`src/rtl/simon_pkg.sv`:
```
// Shared colour codes and game states for the colour-memory game.
// Also imported by the display driver.
package simon_pkg;

    localparam logic [2:0] RED    = 3'd0;
    localparam logic [2:0] GREEN  = 3'd1;
    localparam logic [2:0] BLUE   = 3'd2;
    localparam logic [2:0] YELLOW = 3'd3;
    localparam logic [2:0] NULL   = 3'b100;

    typedef enum logic [2:0] {
        IDLE,
        EXTEND,
        GAP,
        SHOW,
        WAIT_IN,
        ROUND_OK,
        LOSE,
        GAME_OVER
    } state_t;

    function automatic logic [2:0] to_disp(input logic [1:0] c);
        return {1'b0, c};
    endfunction

endpackage

```
`src/rtl/simon_pattern_mem.sv`:
```
// Pattern storage: DEPTH x 2-bit registers, synchronous write, combinational read.
// Contents are not reset; the sequencer's len gates every read.
module simon_pattern_mem #(
    parameter int DEPTH = 16,
    parameter int AW    = 4
) (
    input  logic          clk,
    input  logic          wr_en,
    input  logic [AW-1:0] wr_addr,
    input  logic [1:0]    wr_data,
    input  logic [AW-1:0] rd_addr,
    output logic [1:0]    rd_data
);

    logic [1:0] mem [DEPTH];

    always_ff @(posedge clk) begin
        if (wr_en) mem[wr_addr] <= wr_data;
    end

    assign rd_data = (int'(rd_addr) < DEPTH) ? mem[rd_addr] : 2'b00;

endmodule

```
`src/rtl/simon_round_sequencer.sv`:
```
// Colour-memory game controller: extend, play back, collect and check presses.
// Optional SIMON_PRESS_BEEP_EN adds a one-tick buzzer pulse on each correct press.
module simon_round_sequencer
    import simon_pkg::*;
#(
    parameter int MAX_LEN    = 16,
    parameter int SHOW_TICKS = 30,
    parameter int GAP_TICKS  = 10,
    parameter int IN_TICKS   = 250,
    parameter int BUZZ_TICKS = 60
) (
    input  logic                     clk,
    input  logic                     reset,
    input  logic                     tick,
    input  logic                     start,
    input  logic [1:0]               rnd,
    input  logic                     btn_valid,
    input  logic [1:0]               btn_color,
    output logic [2:0]               disp_color,
    output logic                     buzzer,
    output logic [$clog2(MAX_LEN):0] score,
    output logic                     busy,
    output logic                     game_over,
    output logic                     won
);

    localparam int AW   = $clog2(MAX_LEN);
    localparam int LW   = $clog2(MAX_LEN + 1);
    localparam int T1   = (SHOW_TICKS > GAP_TICKS) ? SHOW_TICKS : GAP_TICKS;
    localparam int T2   = (IN_TICKS > BUZZ_TICKS) ? IN_TICKS : BUZZ_TICKS;
    localparam int TMAX = (T1 > T2) ? T1 : T2;
    localparam int TW   = $clog2(TMAX + 1);

    localparam logic [TW-1:0] T_SHOW  = TW'(SHOW_TICKS - 1);
    localparam logic [TW-1:0] T_GAP   = TW'(GAP_TICKS - 1);
    localparam logic [TW-1:0] T_IN    = TW'(IN_TICKS - 1);
    localparam logic [TW-1:0] T_BUZZ  = TW'(BUZZ_TICKS - 1);
    localparam logic [LW-1:0] LEN_MAX = LW'(MAX_LEN);

    state_t        state;
    logic [TW-1:0] timer;
    logic [LW-1:0] len;
    logic [LW-1:0] idx;
    logic          echo;
    logic [1:0]    pat;
    logic          expire;
    logic          press_ok;
    logic          last;

    simon_pattern_mem #(
        .DEPTH (MAX_LEN),
        .AW    (AW)
    ) u_mem (
        .clk     (clk),
        .wr_en   (state == EXTEND),
        .wr_addr (len[AW-1:0]),
        .wr_data (rnd),
        .rd_addr (idx[AW-1:0]),
        .rd_data (pat)
    );

    assign expire   = tick && (timer == '0);
    assign press_ok = (btn_color == pat);
    assign last     = (idx == len - 1'b1);

    always_ff @(posedge clk) begin
        if (reset) begin
            state      <= IDLE;
            timer      <= '0;
            len        <= '0;
            idx        <= '0;
            echo       <= 1'b0;
            disp_color <= NULL;
            buzzer     <= 1'b0;
            score      <= '0;
            busy       <= 1'b0;
            game_over  <= 1'b0;
            won        <= 1'b0;
        end else begin
            // The press echo lasts until the next tick; state actions below override.
            if (echo && tick) begin
                echo       <= 1'b0;
                disp_color <= NULL;
`ifdef SIMON_PRESS_BEEP_EN
                buzzer     <= 1'b0;
`endif
            end
            unique case (state)
                IDLE, GAME_OVER: begin
                    if (start) begin
                        state     <= EXTEND;
                        len       <= '0;
                        score     <= '0;
                        won       <= 1'b0;
                        game_over <= 1'b0;
                        busy      <= 1'b1;
                    end
                end
                EXTEND: begin
                    len   <= len + 1'b1;
                    idx   <= '0;
                    timer <= T_GAP;
                    state <= GAP;
                end
                GAP: begin
                    if (expire) begin
                        if (idx < len) begin
                            state      <= SHOW;
                            timer      <= T_SHOW;
                            disp_color <= to_disp(pat);
                        end else begin
                            state <= WAIT_IN;
                            idx   <= '0;
                            timer <= T_IN;
                        end
                    end else if (tick) begin
                        timer <= timer - 1'b1;
                    end
                end
                SHOW: begin
                    if (expire) begin
                        idx        <= idx + 1'b1;
                        state      <= GAP;
                        timer      <= T_GAP;
                        disp_color <= NULL;
                    end else if (tick) begin
                        timer <= timer - 1'b1;
                    end
                end
                WAIT_IN: begin
                    if (btn_valid && press_ok) begin
                        disp_color <= to_disp(btn_color);
                        echo       <= 1'b1;
`ifdef SIMON_PRESS_BEEP_EN
                        buzzer     <= 1'b1;
`endif
                        timer      <= T_IN;
                        if (last) state <= ROUND_OK;
                        else      idx   <= idx + 1'b1;
                    end else if (btn_valid || expire) begin
                        state  <= LOSE;
                        timer  <= T_BUZZ;
                        buzzer <= 1'b1;
                    end else if (tick) begin
                        timer <= timer - 1'b1;
                    end
                end
                ROUND_OK: begin
                    score <= score + 1'b1;
                    if (len == LEN_MAX) begin
                        state     <= GAME_OVER;
                        won       <= 1'b1;
                        game_over <= 1'b1;
                        busy      <= 1'b0;
                    end else begin
                        state <= EXTEND;
                    end
                end
                LOSE: begin
                    if (expire) begin
                        state     <= GAME_OVER;
                        buzzer    <= 1'b0;
                        game_over <= 1'b1;
                        busy      <= 1'b0;
                        won       <= 1'b0;
                    end else begin
                        buzzer <= 1'b1;
                        if (tick) timer <= timer - 1'b1;
                    end
                end
                default: state <= IDLE;
            endcase
        end
    end

endmodule

```
`config.mk`:
```
export PLATFORM = ihp-sg13g2
export DESIGN_NAME = simon_round_sequencer
export DESIGN_NICKNAME = d
export VERILOG_FILES = /design/src/rtl/simon_pkg.sv /design/src/rtl/simon_pattern_mem.sv /design/src/rtl/simon_round_sequencer.sv
export SDC_FILE = /design/constraint.sdc
export NUM_CORES = 1
export LEC_CHECK = 0
export BUFFER_PORTS_ARGS = -buffer_cell sg13g2_buf_1
export CAP_MARGIN = 10
export CORE_ASPECT_RATIO = 1.5
export CORE_MARGIN = 20
export CORE_UTILIZATION = 45
export DETAILED_ROUTE_END_ITERATION = 12
export PLACE_DENSITY = 0.66
export SLEW_MARGIN = 5
export SYNTH_ARGS = -nofsm -noshare
export SYNTH_HDL_FRONTEND = slang
export SYNTH_SLANG_ARGS = --single-unit
```
`constraint.sdc`:
```
create_clock -name clk -period 2.13 [get_ports clk]
set_clock_uncertainty 0.05 [all_clocks]
set_input_delay 0.213 -clock clk [delete_from_list [all_inputs] [get_ports clk]]
set_output_delay 0.213 -clock clk [all_outputs]
set_load 0.01 [all_outputs]
```
* Word-level counts from Yosys, hierarchy flattened *
Memory sizes are Yosys's and may differ from the RTL's. A register that Yosys moved wholly into a read port is not among the register bits.
Cells that the tools add are included.

word-level totals
  memories kept = 1
  RAM bits = 32
  register bits = 34
  logic and storage cells = 114

cells by class
  add/sub/neg operators = 5
  order comparisons = 1
  mux-type cells = 53
  equality and inequality tests = 23
  reductions and logical operators = 20

memories
  memory     words  bits a word  read ports  clocked after Yosys merged registers in  wr ports  line                     source
  u_mem.mem  16     2            1           1                                        1         simon_pattern_mem.sv:15  logic [1:0] mem [DEPTH];

operator list
  operator             count
  $mux 8               7
  $mux 3               14
  $pmux 8 s5           1
  $mux 5               6
  $ne 2x2->1 const B   11
  $pmux 3 s7           1
  $pmux 5 s2           2
  $pmux 5 s4           1
  $add 5x1->5 const B  3
  $mux 1               14
  $eq 3x3->1 const B   4
  $reduce_and 6->1     2
  $pmux 1 s3           3
  $pmux 3 s3           1
  $logic_not 8->1      1
  $mux 4               2
  $sub 8x1->8 const B  1
  $eq 3x2->1 const B   2
  $ne 3x3->1 const B   2
  $reduce_and 2->1     3
  $reduce_bool 2->1    3
  $eq 5x5->1           1
  $eq 5x5->1 const B   1
  $lt 5x5->1           1
  other kinds (13)     15

* Logic depth before layout (Yosys ltp) *
Gate-level depths: netlist of the first run.

  depth after elaboration = 7
  depth in mapped cells = 9
  gate-level depth less buffers = 7

* Cells and area by module *
From an unflattened synthesis of the first run, not the netlist that was laid out.

second synthesis, totals
  cells, all modules = 452
  area total of the unflattened synthesis = 7,516.7 µm²

by module, submodules not included
  module                 sequential area each (µm²)  area an instance (µm²)  instances  cells an instance
  simon_round_sequencer  1,665.6                     4,653.7                 1          341
  simon_pattern_mem      1,567.6                     2,863.0                 1          111

* Least setup slack after synthesis of the first run *
OpenSTA, ideal clock, no wires.

  path kind = register to register
  start = register (tool-made name)
  end = register (tool-made name)
  library setup time = 0.131 ns
  required time = 1.949 ns
  path slack = 0.613 ns
  data arrival time = 1.336 ns
  clock period less this slack = 1.517 ns
  cell stages (with the launch flop) = 10
  cell sequence = dfrbpq_1 -> buf_16 -> mux2_1 -> mux4_1 -> mux2_1 -> a22oi_1 -> buf_2 -> nor2_2 -> or4_1 -> o21ai_1

==> results of run 1 <==
cell usage in the layout, fill, tap and decap left out, types with 5 or more instances in the layout:
master and instances:
buf_16 16, a21o_1 6, a21oi_1 34, o21ai_1 35, nand3_1 19, mux4_1 5
inv_1 22, nand3b_1 5, a22oi_1 9, buf_1 44, nand4_1 5, nor2b_1 17
nand2_1 30, nand2b_1 12, nor4_1 9, dfrbpq_1 70, tiehi 70, and2_1 6
or4_1 5, nor3_1 13, nor2_1 41, a221oi_1 7, mux2_1 48
metrics by stage:
step | hold WS, ps | total power (µW)
after global routing | 86.21 | 4968
final | 107.7 | 4758
after detailed placement | 234.0 | 3143
after floorplan | 232.6 | 2944
after CTS | 99.89 | 4779
after global placement | 234.0 | 3127
routing by layer:
metal	wire [µm]	share of wire, %	up-vias
Metal1	-	-	1849
Metal2	8405	57	1633
Metal3	5257	35	124
Metal4	1180	8.0	0
Metal5	0	0	-
registers in the layout (all words and copies together), names as in the netlist, named ones only:
register and flops:
state 3, echo 1, timer 8, buzzer 1, disp_color 3, len 5
game_over 1, busy 1, won 1, score 5, idx 5, u_mem.mem 32
synthesized netlist by cell type (all sizes together), types with 12 or more instances:
master / count / share of area (%)
inv: 15 / 1.1
a21oi: 35 / 4.1
nor2: 42 / 3.9
nand2b: 14 / 1.7
nor2b: 18 / 2.1
dfrbpq: 70 / 43
nor4: 12 / 2.1
nor3: 13 / 1.5
buf: 36 / 5.5
nand2: 32 / 3.0
mux2: 52 / 12
nand3: 19 / 2.2
o21ai: 35 / 4.0
critical path: cells and delay by family, from the launching register on:
family | cells | cell delay (ps)
AOI/OAI and AO/OA | 2 | 260
DFF | 1 | 270
and+or+nand+nor | 2 | 390
muxes | 3 | 570
buffers and inverters | 1 | 190
final cells by class:
type / instances / area (µm²) / share of cell area [%]
Tie cell: 70 / 508.0 / 5.593
Sequential cell: 70 / 3429 / 37.75
Multi-Input combinational cell: 344 / 3917 / 43.13
Timing Repair Buffer: 46 / 337.5 / 3.716
Inverter: 15 / 87.09 / 0.9588
Clock inverter: 10 / 54.43 / 0.5993
Clock buffer: 17 / 749.3 / 8.250
power breakdown:
part | switching, µW | internal (µW)
sequential | 104 | 2010
clock | 472 | 1140
combinational | 606 | 432
kinds of logic after synthesis:
logic type | count (synthesis) | share of synthesized area, %
other cells | 1 | 0.09200
flops | 70 | 43.47
compound gates | 92 | 11.61
simple gates | 188 | 22.29
mux | 57 | 14.47
buf+inv | 52 | 6.785
xor+xnor | 7 | 1.288
final timing paths:
check                               start  slack [ps]         endpoint  cells past startpoint
worst max register to register   register         270         register                      8
worst min register to register  game_over         240        game_over                      2
worst max-delay path             register         270         register                      8
worst min-delay path               rnd[1]         110  u_mem.mem[4][1]                      2
==> results.tsv, run 1 <==
stage	metric	value	unit
run_status	outcome	finished with violations	
run_status	failed_checks	fanout limit	
finish	antenna_cells	0	
finish	drive_gt1_share	6.993	%
routing	drt-wirelength-per-cell	25.95	µm
placement	place_area	0.008279	mm²
grt	metal3_usage	8.710	%
routing	postRouteAntennaNets	0	
routing	vias	3606	
sta	setup-violations-final	0	
finish	fillers	983	
grt	grt.total_usage	7.019	%
routing	wirelength	14840	µm
clock_network	htreeDepth	4	
worst_hold_path	hp-class	in2reg	
floorplanning	pin_count	21	
yosys	ys.flop_type	dfrbpq_1	
pwr	power_density	523.8	mW/mm²
yosys	ys_ff_latch	70	
floorplanning	row_count	42	
floorplanning	tapCellCount	0	
worst_setup_path	cp_data_arrival_time	1970	ps
grt	grtUsagemetal2	19.91	%
sta	max_freq	0.5366	GHz
clock_network	cts_buffers	17	
grt	grt_max_degree	17	
sta	period_share	87.49	%
clock_network	cts_tree	built	
floorplanning	die_w	148.1	µm
yosys	yosysUniqueCellTypes	43	
grt	first_global_vias	3438	
yosys	ys_seq_area_share	43.47	%
grt	grt_pass1_wl	23230	µm
placement	pre_cts_ws	275.0	ps
placement	numPortBuffers	20	
sta	fin_crit	1864	ps
grt	busiest_layer	Metal2	
grt	metal4_usage	0.8504	%
routing	drtIter0Drc	202	
worst_setup_path	max_stage_delay	270	ps
placement	gp_congestion	0.4794	
placement	hpwl	11680	µm
clock_network	clock_latency	300	ps
yosys	postSynthCellCount	467	
clock_network	cts_setup_buffers	0	
finish	layout.nets	573	
floorplanning	die_area	0.02994	mm²
sta	final.setup.tns	0	ps
pwr	irDropWorstVdd	0.005097	V
worst_setup_path	worstPathRequired	2240	ps
floorplanning	core_area	0.01707	mm²
grt	antenna_found_initial	0	
worst_setup_path	cp_cell_sequence	buf_1 -> mux2_1 -> mux4_1 -> mux2_1 -> a22oi_1 -> nor2_2 -> or4_1 -> o21ai_1	
sta	layout_setup_ws	266.4	ps
worst_setup_path	start_kind	register	
floorplanning	start_util	46.22	%
sta	worst_slew_pin_slew	391.2	ps
finish	finish.utilization	53.21	%
clock_network	clockBufferDepth	2	
pwr	p_leak	0.5397	µW
sta	slew_headroom	84.40	%
floorplanning	die_h	202.2	µm
run	cap_viol_max_count	0	
sta	hold_viol_final	0	
clock_network	holdBufCountCts	0	
routing	drc	0	
worst_setup_path	path_common_cell	mux2_1	
routing	drtPass1Iterations	4	
placement	dp.cells	545	
grt	grt_overflow	0	
worst_setup_path	cp_slowest_cell	dfrbpq_1	
worst_setup_path	worst-setup-path-type	reg2reg	
worst_setup_path	critPathMaxFanout	8	
yosys	yosysWarnings	1	
finish	fin_area	0.009083	mm²
worst_setup_path	end_kind	register	
sta	maxSlewViolCount	0	
sta	rsz0062_at_grt	false	
finish	area_growth	15.13	%
routing	viasPerCell	6.304	
clock_network	clock_sinks	70	
sta	fanout_violations	1	
yosys	syn_area_per_cell	16.89	µm²
clock_network	cts_root_buf	buf_8	
clock_network	cts_resized	0	
yosys	syn-cell-area	0.007889	mm²
clock_network	clkTransAtPathRegs	30	ps
finish	final_cells	572	
Note: power is estimated with default switching activity, not from simulation.
==> run 2: changes to the inputs <==
--- a/config.mk
+++ b/config.mk
@@ -11,8 +11,11 @@
 export CORE_MARGIN = 20
 export CORE_UTILIZATION = 45
 export DETAILED_ROUTE_END_ITERATION = 12
+export GPL_ROUTABILITY_DRIVEN = 0
 export PLACE_DENSITY = 0.66
+export SETUP_SLACK_MARGIN = 0.02
 export SLEW_MARGIN = 5
 export SYNTH_ARGS = -nofsm -noshare
 export SYNTH_HDL_FRONTEND = slang
+export SYNTH_HIERARCHICAL = 1
 export SYNTH_SLANG_ARGS = --single-unit
==> results.tsv, run 2 <==
stage	metric	value	unit
routing	wl_metal4	939	µm
worst_setup_path	critPathMaxFanout	6	
finish	drive_gt1_share	5.993	%
finish	antenna_cells	0	
worst_setup_path	cp_data_arrival_time	2070	ps
run_status	failed_checks	fanout limit	
yosys	synth_most_common_cell	dfrbpq_1	
clock_network	cts_root_buf	buf_8	
sta	worst_slew_pin_slew	363.5	ps
pwr	power_density	532.4	mW/mm²
yosys	netlist_top_cells_count	dfrbpq_1, a21oi_1, nor2_1	
worst_setup_path	timing.rr.start	idx[2]	
worst_hold_path	hp-class	in2reg	
grt	grt_overflow	0	
sta	layout_setup_ws	188.3	ps
worst_setup_path	crit_path_start	idx[2]	
worst_setup_path	cp_cell_sequence	mux4_1 -> a22oi_1 -> nand3_1 -> xor2_1 -> nor3_1 -> nand3_1 -> a21o_1 -> a221oi_1 -> mux2_1	
finish	largest_reg_flops	32	
floorplanning	row_count	41	
sta	period_share	91.16	%
worst_setup_path	cp_slowest_cell	dfrbpq_2	
run_status	outcome	finished with violations	
grt	antenna_found_initial	0	
routing	wirelength	14990	µm
floorplanning	start_util	46.14	%
floorplanning	core_area	0.01629	mm²
routing	drtIter0Drc	247	
pwr	irDropWorstVdd	0.004520	V
sta	max_freq	0.5150	GHz
worst_setup_path	crit_end	idx[0]	
finish	final_cell_mix	tiehi, dfrbpq_1, buf_1, nor2_1, a21oi_1	
yosys	yosysWarnings	4	
yosys	syn_area_per_cell	16.63	µm²
finish	area_growth	20.08	%
worst_setup_path	ff2ff_setup_slack	190	ps
run	cap_viol_max_count	0	
floorplanning	die_area	0.02886	mm²
yosys	ys_seq_area_share	43.01	%
clock_network	clockBufferDepth	2	
sta	setup-violations-final	0	
floorplanning	tapCellCount	0	
clock_network	cts_tree	built	
finish	top_register	u_mem/mem	
sta	fanout_violations	1	
floorplanning	die_h	198.3	µm
clock_network	clock_latency	290	ps
grt	first_global_vias	3533	
sta	rsz0062_at_grt	false	
routing	drt-wirelength-per-cell	25.66	µm
sta	hold_viol_final	0	
sta	final.setup.tns	0	ps
routing	wl_metal3	5201	µm
yosys	postSynthCellCount	452	
yosys	yosysUniqueCellTypes	36	
finish	seqCellArea	0.003237	mm²
routing	viasPerCell	6.363	
finish	multi_input_area	0.003925	mm²
clock_network	htreeDepth	4	
sta	maxSlewViolCount	0	
worst_setup_path	max_stage_delay	260	ps
placement	hpwl	11930	µm
worst_setup_path	path_common_cell	nand3_1	
sta	fin_crit	1942	ps
yosys	syn-cell-area	0.007517	mm²
pwr	p_leak	0.4956	µW
finish	layout.nets	581	
yosys	yosys-top-cells-area	dfrbpq_1, mux2_1, a21oi_1	
worst_setup_path	worstPathRequired	2260	ps
clock_network	cts_buffers	17	
worst_setup_path	reg2reg_to	idx[0]	
worst_setup_path	end_kind	register	
finish	biggestRegsByFlops	u_mem/mem: 32 flops, timer: 8 flops	
grt	grt.total_usage	7.329	%
routing	drc	0	
clock_network	clkTransAtPathRegs	30	ps
grt	grt_pass1_wl	23620	µm
placement	numPortBuffers	20	
floorplanning	pin_count	21	
routing	drt-metal2-wl	8844	µm
routing	drtPass1Iterations	4	
sta	slew_headroom	85.50	%
finish	final_common_cell	tiehi	
worst_setup_path	start_kind	register	
yosys	ys_ff_latch	66	
yosys	ys.flop_type	dfrbpq_1	
worst_setup_path	worst-setup-path-type	reg2reg	
finish	fillers	923	
grt	grt_max_degree	17	
routing	postRouteAntennaNets	0	
yosys	yosys.area.top_type	dfrbpq_1	
yosys	synth_top_area_share	43.01	%
placement	pre_cts_ws	121.9	ps
worst_setup_path	worst_r2r_path_depth	9	
clock_network	clock_sinks	66	
routing	vias	3716	
floorplanning	die_w	145.5	µm
[run 2: cell count changes after synthesis, moves of 5 or more]
cell,delta
buf_2,-5
nor3_2,+5
nor3_1,+21
nand2_1,-5
inv_1,+10
nor2b_1,-7
a221oi_1,+7
buf_4,-5
mux2_1,-12
[run 2: power breakdown]
| group | internal [µW] | switching (µW) |
|---|---|---|
| registers | 1920 | 112 |
| clock network | 1140 | 459 |
| logic | 457 | 713 |
[run 2: cells by family after synthesis]
family,Yosys count,share of synthesized area (%)
muxes,48,13.81
AOI/OAI and AO/OA,107,14.62
buffers and inverters,43,4.586
DFF,66,43.01
and+or+nand+nor,177,22.04
xor gates and xnor gates,9,1.738
other,2,0.1931
[run 2: cell type report]
type	instances	area share (%)
clock buffer	17	8.302
clock inverter	14	0.8442
inverter	22	1.327
multi-input combinational	341	43.48
sequential	66	35.86
tie	66	5.307
timing repair buffer	58	4.884
[run 2: worst min path at each step]
stage	endpoint	start	cells past startpoint
2_1_floorplan	buzzer	buzzer	2
3_3_place_gp	buzzer	buzzer	2
3_5_place_dp	buzzer	buzzer	2
4_1_cts	game_over	start	2
5_1_grt	u_mem/mem[5][0]	rnd[0]	2
6_report	u_mem/mem[5][0]	rnd[0]	2
[run 2: what timing repair did]
action                                  in CTS  in global routing
setup buffers                                0                  1
hold buffers                                 0                  0
endpoints found under the hold margin        0                  0
endpoints found under the setup margin       0                  5
resized for setup                            0                  2
[run 2: metal layers]
| metal | vias to the layer above | track usage (%) | share of wire (%) |
|---|---|---|---|
| Metal2 | 1671 | 22.06 | 59 |
| Metal3 | 141 | 9.014 | 35 |
| Metal5 | - | 0 | 0 |
| Metal1 | 1904 | - | - |
| Metal4 | 0 | 0 | 6.3 |
[run 2: metrics by stage]
stage	total power, µW	instances	instance area (µm²)	utilization, %	hold slack (ps)
3_5_place_dp	3199	552	8188	50.26	226.3
4_1_cts	4817	583	9014	55.33	112.9
6_report	4806	584	9027	55.41	131.0
3_3_place_gp	3174	552	8188	50.26	227.0
5_1_grt	5018	584	9027	55.41	113.5
2_1_floorplan	2893	516	7982	-	236.9
[run 2: worst max-delay path: cells and delay by family (launching register included)]
kind | cells | cell delay [ps]
simple gates | 3 | 430
mux | 2 | 450
flops | 1 | 260
compound gates | 3 | 480
xor+xnor | 1 | 140
==> run 3: changes to the inputs <==
--- a/config.mk
+++ b/config.mk
@@ -9,10 +9,10 @@
 export CAP_MARGIN = 10
 export CORE_ASPECT_RATIO = 1.5
 export CORE_MARGIN = 20
-export CORE_UTILIZATION = 45
+export CORE_UTILIZATION = 61
 export DETAILED_ROUTE_END_ITERATION = 12
 export GPL_ROUTABILITY_DRIVEN = 0
-export PLACE_DENSITY = 0.66
+export PLACE_DENSITY = 0.85
 export SETUP_SLACK_MARGIN = 0.02
 export SLEW_MARGIN = 5
 export SYNTH_ARGS = -nofsm -noshare
==> results.tsv, run 3 (synthesis results as in run 2) <==
stage	metric	value	unit
run_status	outcome	finished with violations	
clock_network	htreeDepth	4	
routing	wl_metal3	4891	µm
floorplanning	die_h	176.0	µm
sta	final.setup.tns	0	ps
pwr	irDropWorstVdd	0.005671	V
sta	maxSlewViolCount	0	
grt	first_global_vias	3711	
worst_setup_path	cp_cell_sequence	buf_1 -> buf_1 -> nor2b_1 -> a221oi_1 -> a221oi_1 -> buf_4 -> nor4_2 -> buf_1 -> nor3_1 -> mux2_1	
sta	hold_viol_final	0	
sta	period_share	94.10	%
clock_network	cts_buffers	17	
finish	multi_input_area	0.003925	mm²
routing	wl_metal4	1955	µm
pwr	p_int	2960	µW
routing	drtIter0Drc	330	
clock_network	clock_latency	340	ps
clock_network	holdBufCountCts	0	
floorplanning	tapCellCount	0	
clock_network	cts_root_buf	buf_4	
floorplanning	die_area	0.02299	mm²
finish	biggestRegsByFlops	u_mem/mem: 32 flops, timer: 8 flops	
sta	hold_slack	67.05	ps
finish	top_register	u_mem/mem	
worst_setup_path	critical_path.top_delay_family	buffers and inverters	
pwr	p_sw	1203	µW
sta	max_freq	0.4989	GHz
pwr	power_density	479.0	mW/mm²
finish	area_growth	15.62	%
worst_setup_path	end_kind	register	
routing	drt-metal2-wl	8046	µm
worst_setup_path	cp_slowest_cell	a221oi_1	
worst_setup_path	critPathMaxFanout	8	
worst_setup_path	max_stage_delay	300	ps
routing	viasPerCell	6.634	
clock_network	clock_sinks	66	
finish	final_cell_mix	dfrbpq_1, tiehi, buf_1, nor2_1, a21oi_1	
routing	postRouteAntennaNets	0	
worst_setup_path	path_common_cell	buf_1	
routing	drc	0	
routing	vias	3894	
pwr	clockPowerShare	23.1	%
grt	antenna_found_initial	0	
grt	grt_max_degree	17	
floorplanning	core_area	0.01194	mm²
run	cap_viol_max_count	0	
worst_setup_path	start_kind	register	
sta	setup-violations-final	0	
clock_network	clockBufferDepth	2	
grt	grt_pass1_wl	23990	µm
pwr	p_leak	0.2471	µW
worst_setup_path	worst-setup-path-type	reg2reg	
grt	grt_overflow	0	
placement	numPortBuffers	20	
finish	largest_reg_flops	32	
clock_network	clkTransAtPathRegs	30	ps
pwr	seqPwrFrac	48.6	%
finish	fillers	553	
grt	grt.total_usage	9.437	%
worst_setup_path	crit_buf_inv	4	
sta	fanout_violations	1	
finish	antenna_cells	0	
finish	seqCellArea	0.003233	mm²
placement	hpwl	11850	µm
finish	drive_gt1_share	5.451	%
clock_network	cts_tree	built	
floorplanning	start_util	62.96	%
routing	drt-wirelength-per-cell	25.41	µm
routing	wirelength	14920	µm
worst_setup_path	worstPathRequired	2300	ps
sta	fin_crit	2004	ps
pwr	swShare	28.89	%
pwr	power_frac_comb	28.3	%
routing	drtPass1Iterations	4	
sta	slew_headroom	85.88	%
sta	worst_slew_pin_slew	354.1	ps
run_status	failed_checks	fanout limit	
worst_setup_path	cp_data_arrival_time	2180	ps
worst_hold_path	hp-class	in2reg	
pwr	p_total	4163	µW
finish	layout.nets	584	
floorplanning	die_w	130.6	µm
floorplanning	row_count	35	
floorplanning	pin_count	21	
## run 3: power by group through the flow
| stage | sequential [µW] | combinational (µW) | clock [µW] |
|---|---|---|---|
| CTS | 2030 | 1160 | 978 |
| global placement | 2040 | 1110 | 0 |
| floorplan | 2010 | 884 | 0 |
| finish | 2020 | 1180 | 963 |
| global route | 2040 | 1300 | 1040 |
| detailed placement | 2040 | 1150 | 0 |
## run 3: repair_timing
| action | 4_1_cts | 5_1_grt |
|---|---|---|
| resized for setup | 0 | 0 |
| setup buffers | 0 | 4 |
| setup endpoints to repair | 0 | 4 |
## run 3: metal layers
layer | global-route usage [%] | up-vias | share of wire [%]
Metal1 | - | 1903 | -
Metal2 | 27.83 | 1740 | 54
Metal3 | 10.84 | 247 | 33
Metal4 | 1.767 | 4 | 13
Metal5 | 0 | - | 0.15
## run 3: final timing paths
| kind | start | to | slack (ps) | depth (start not counted) |
|---|---|---|---|---|
| worst max-delay path | idx[0] | idx[4] | 130 | 10 |
| worst min-delay path | rnd[0] | u_mem/mem[4][0] | 70 | 2 |
| worst max register to register | idx[0] | idx[4] | 130 | 10 |
| worst min register to register | buzzer | buzzer | 240 | 2 |
## run 3: final cells by class
cell class | count | area share (%)
Sequential cell | 66 | 37.20
Tie cell | 66 | 5.511
Clock buffer | 17 | 4.509
Inverter | 22 | 1.378
Clock inverter | 14 | 0.8768
Multi-Input combinational cell | 341 | 45.16
Timing Repair Buffer | 61 | 5.365
## run 3: metrics by stage
step | setup slack [ps] | area, µm² | std cells | utilization [%]
2_1_floorplan | 102.0 | 7982 | 516 | -
3_3_place_gp | 246.6 | 8187 | 552 | 68.57
3_5_place_dp | 128.3 | 8187 | 552 | 68.57
4_1_cts | 125.0 | 8655 | 583 | 72.49
5_1_grt | -21.57 | 8691 | 587 | 72.80
6_report | 125.8 | 8691 | 587 | 72.80
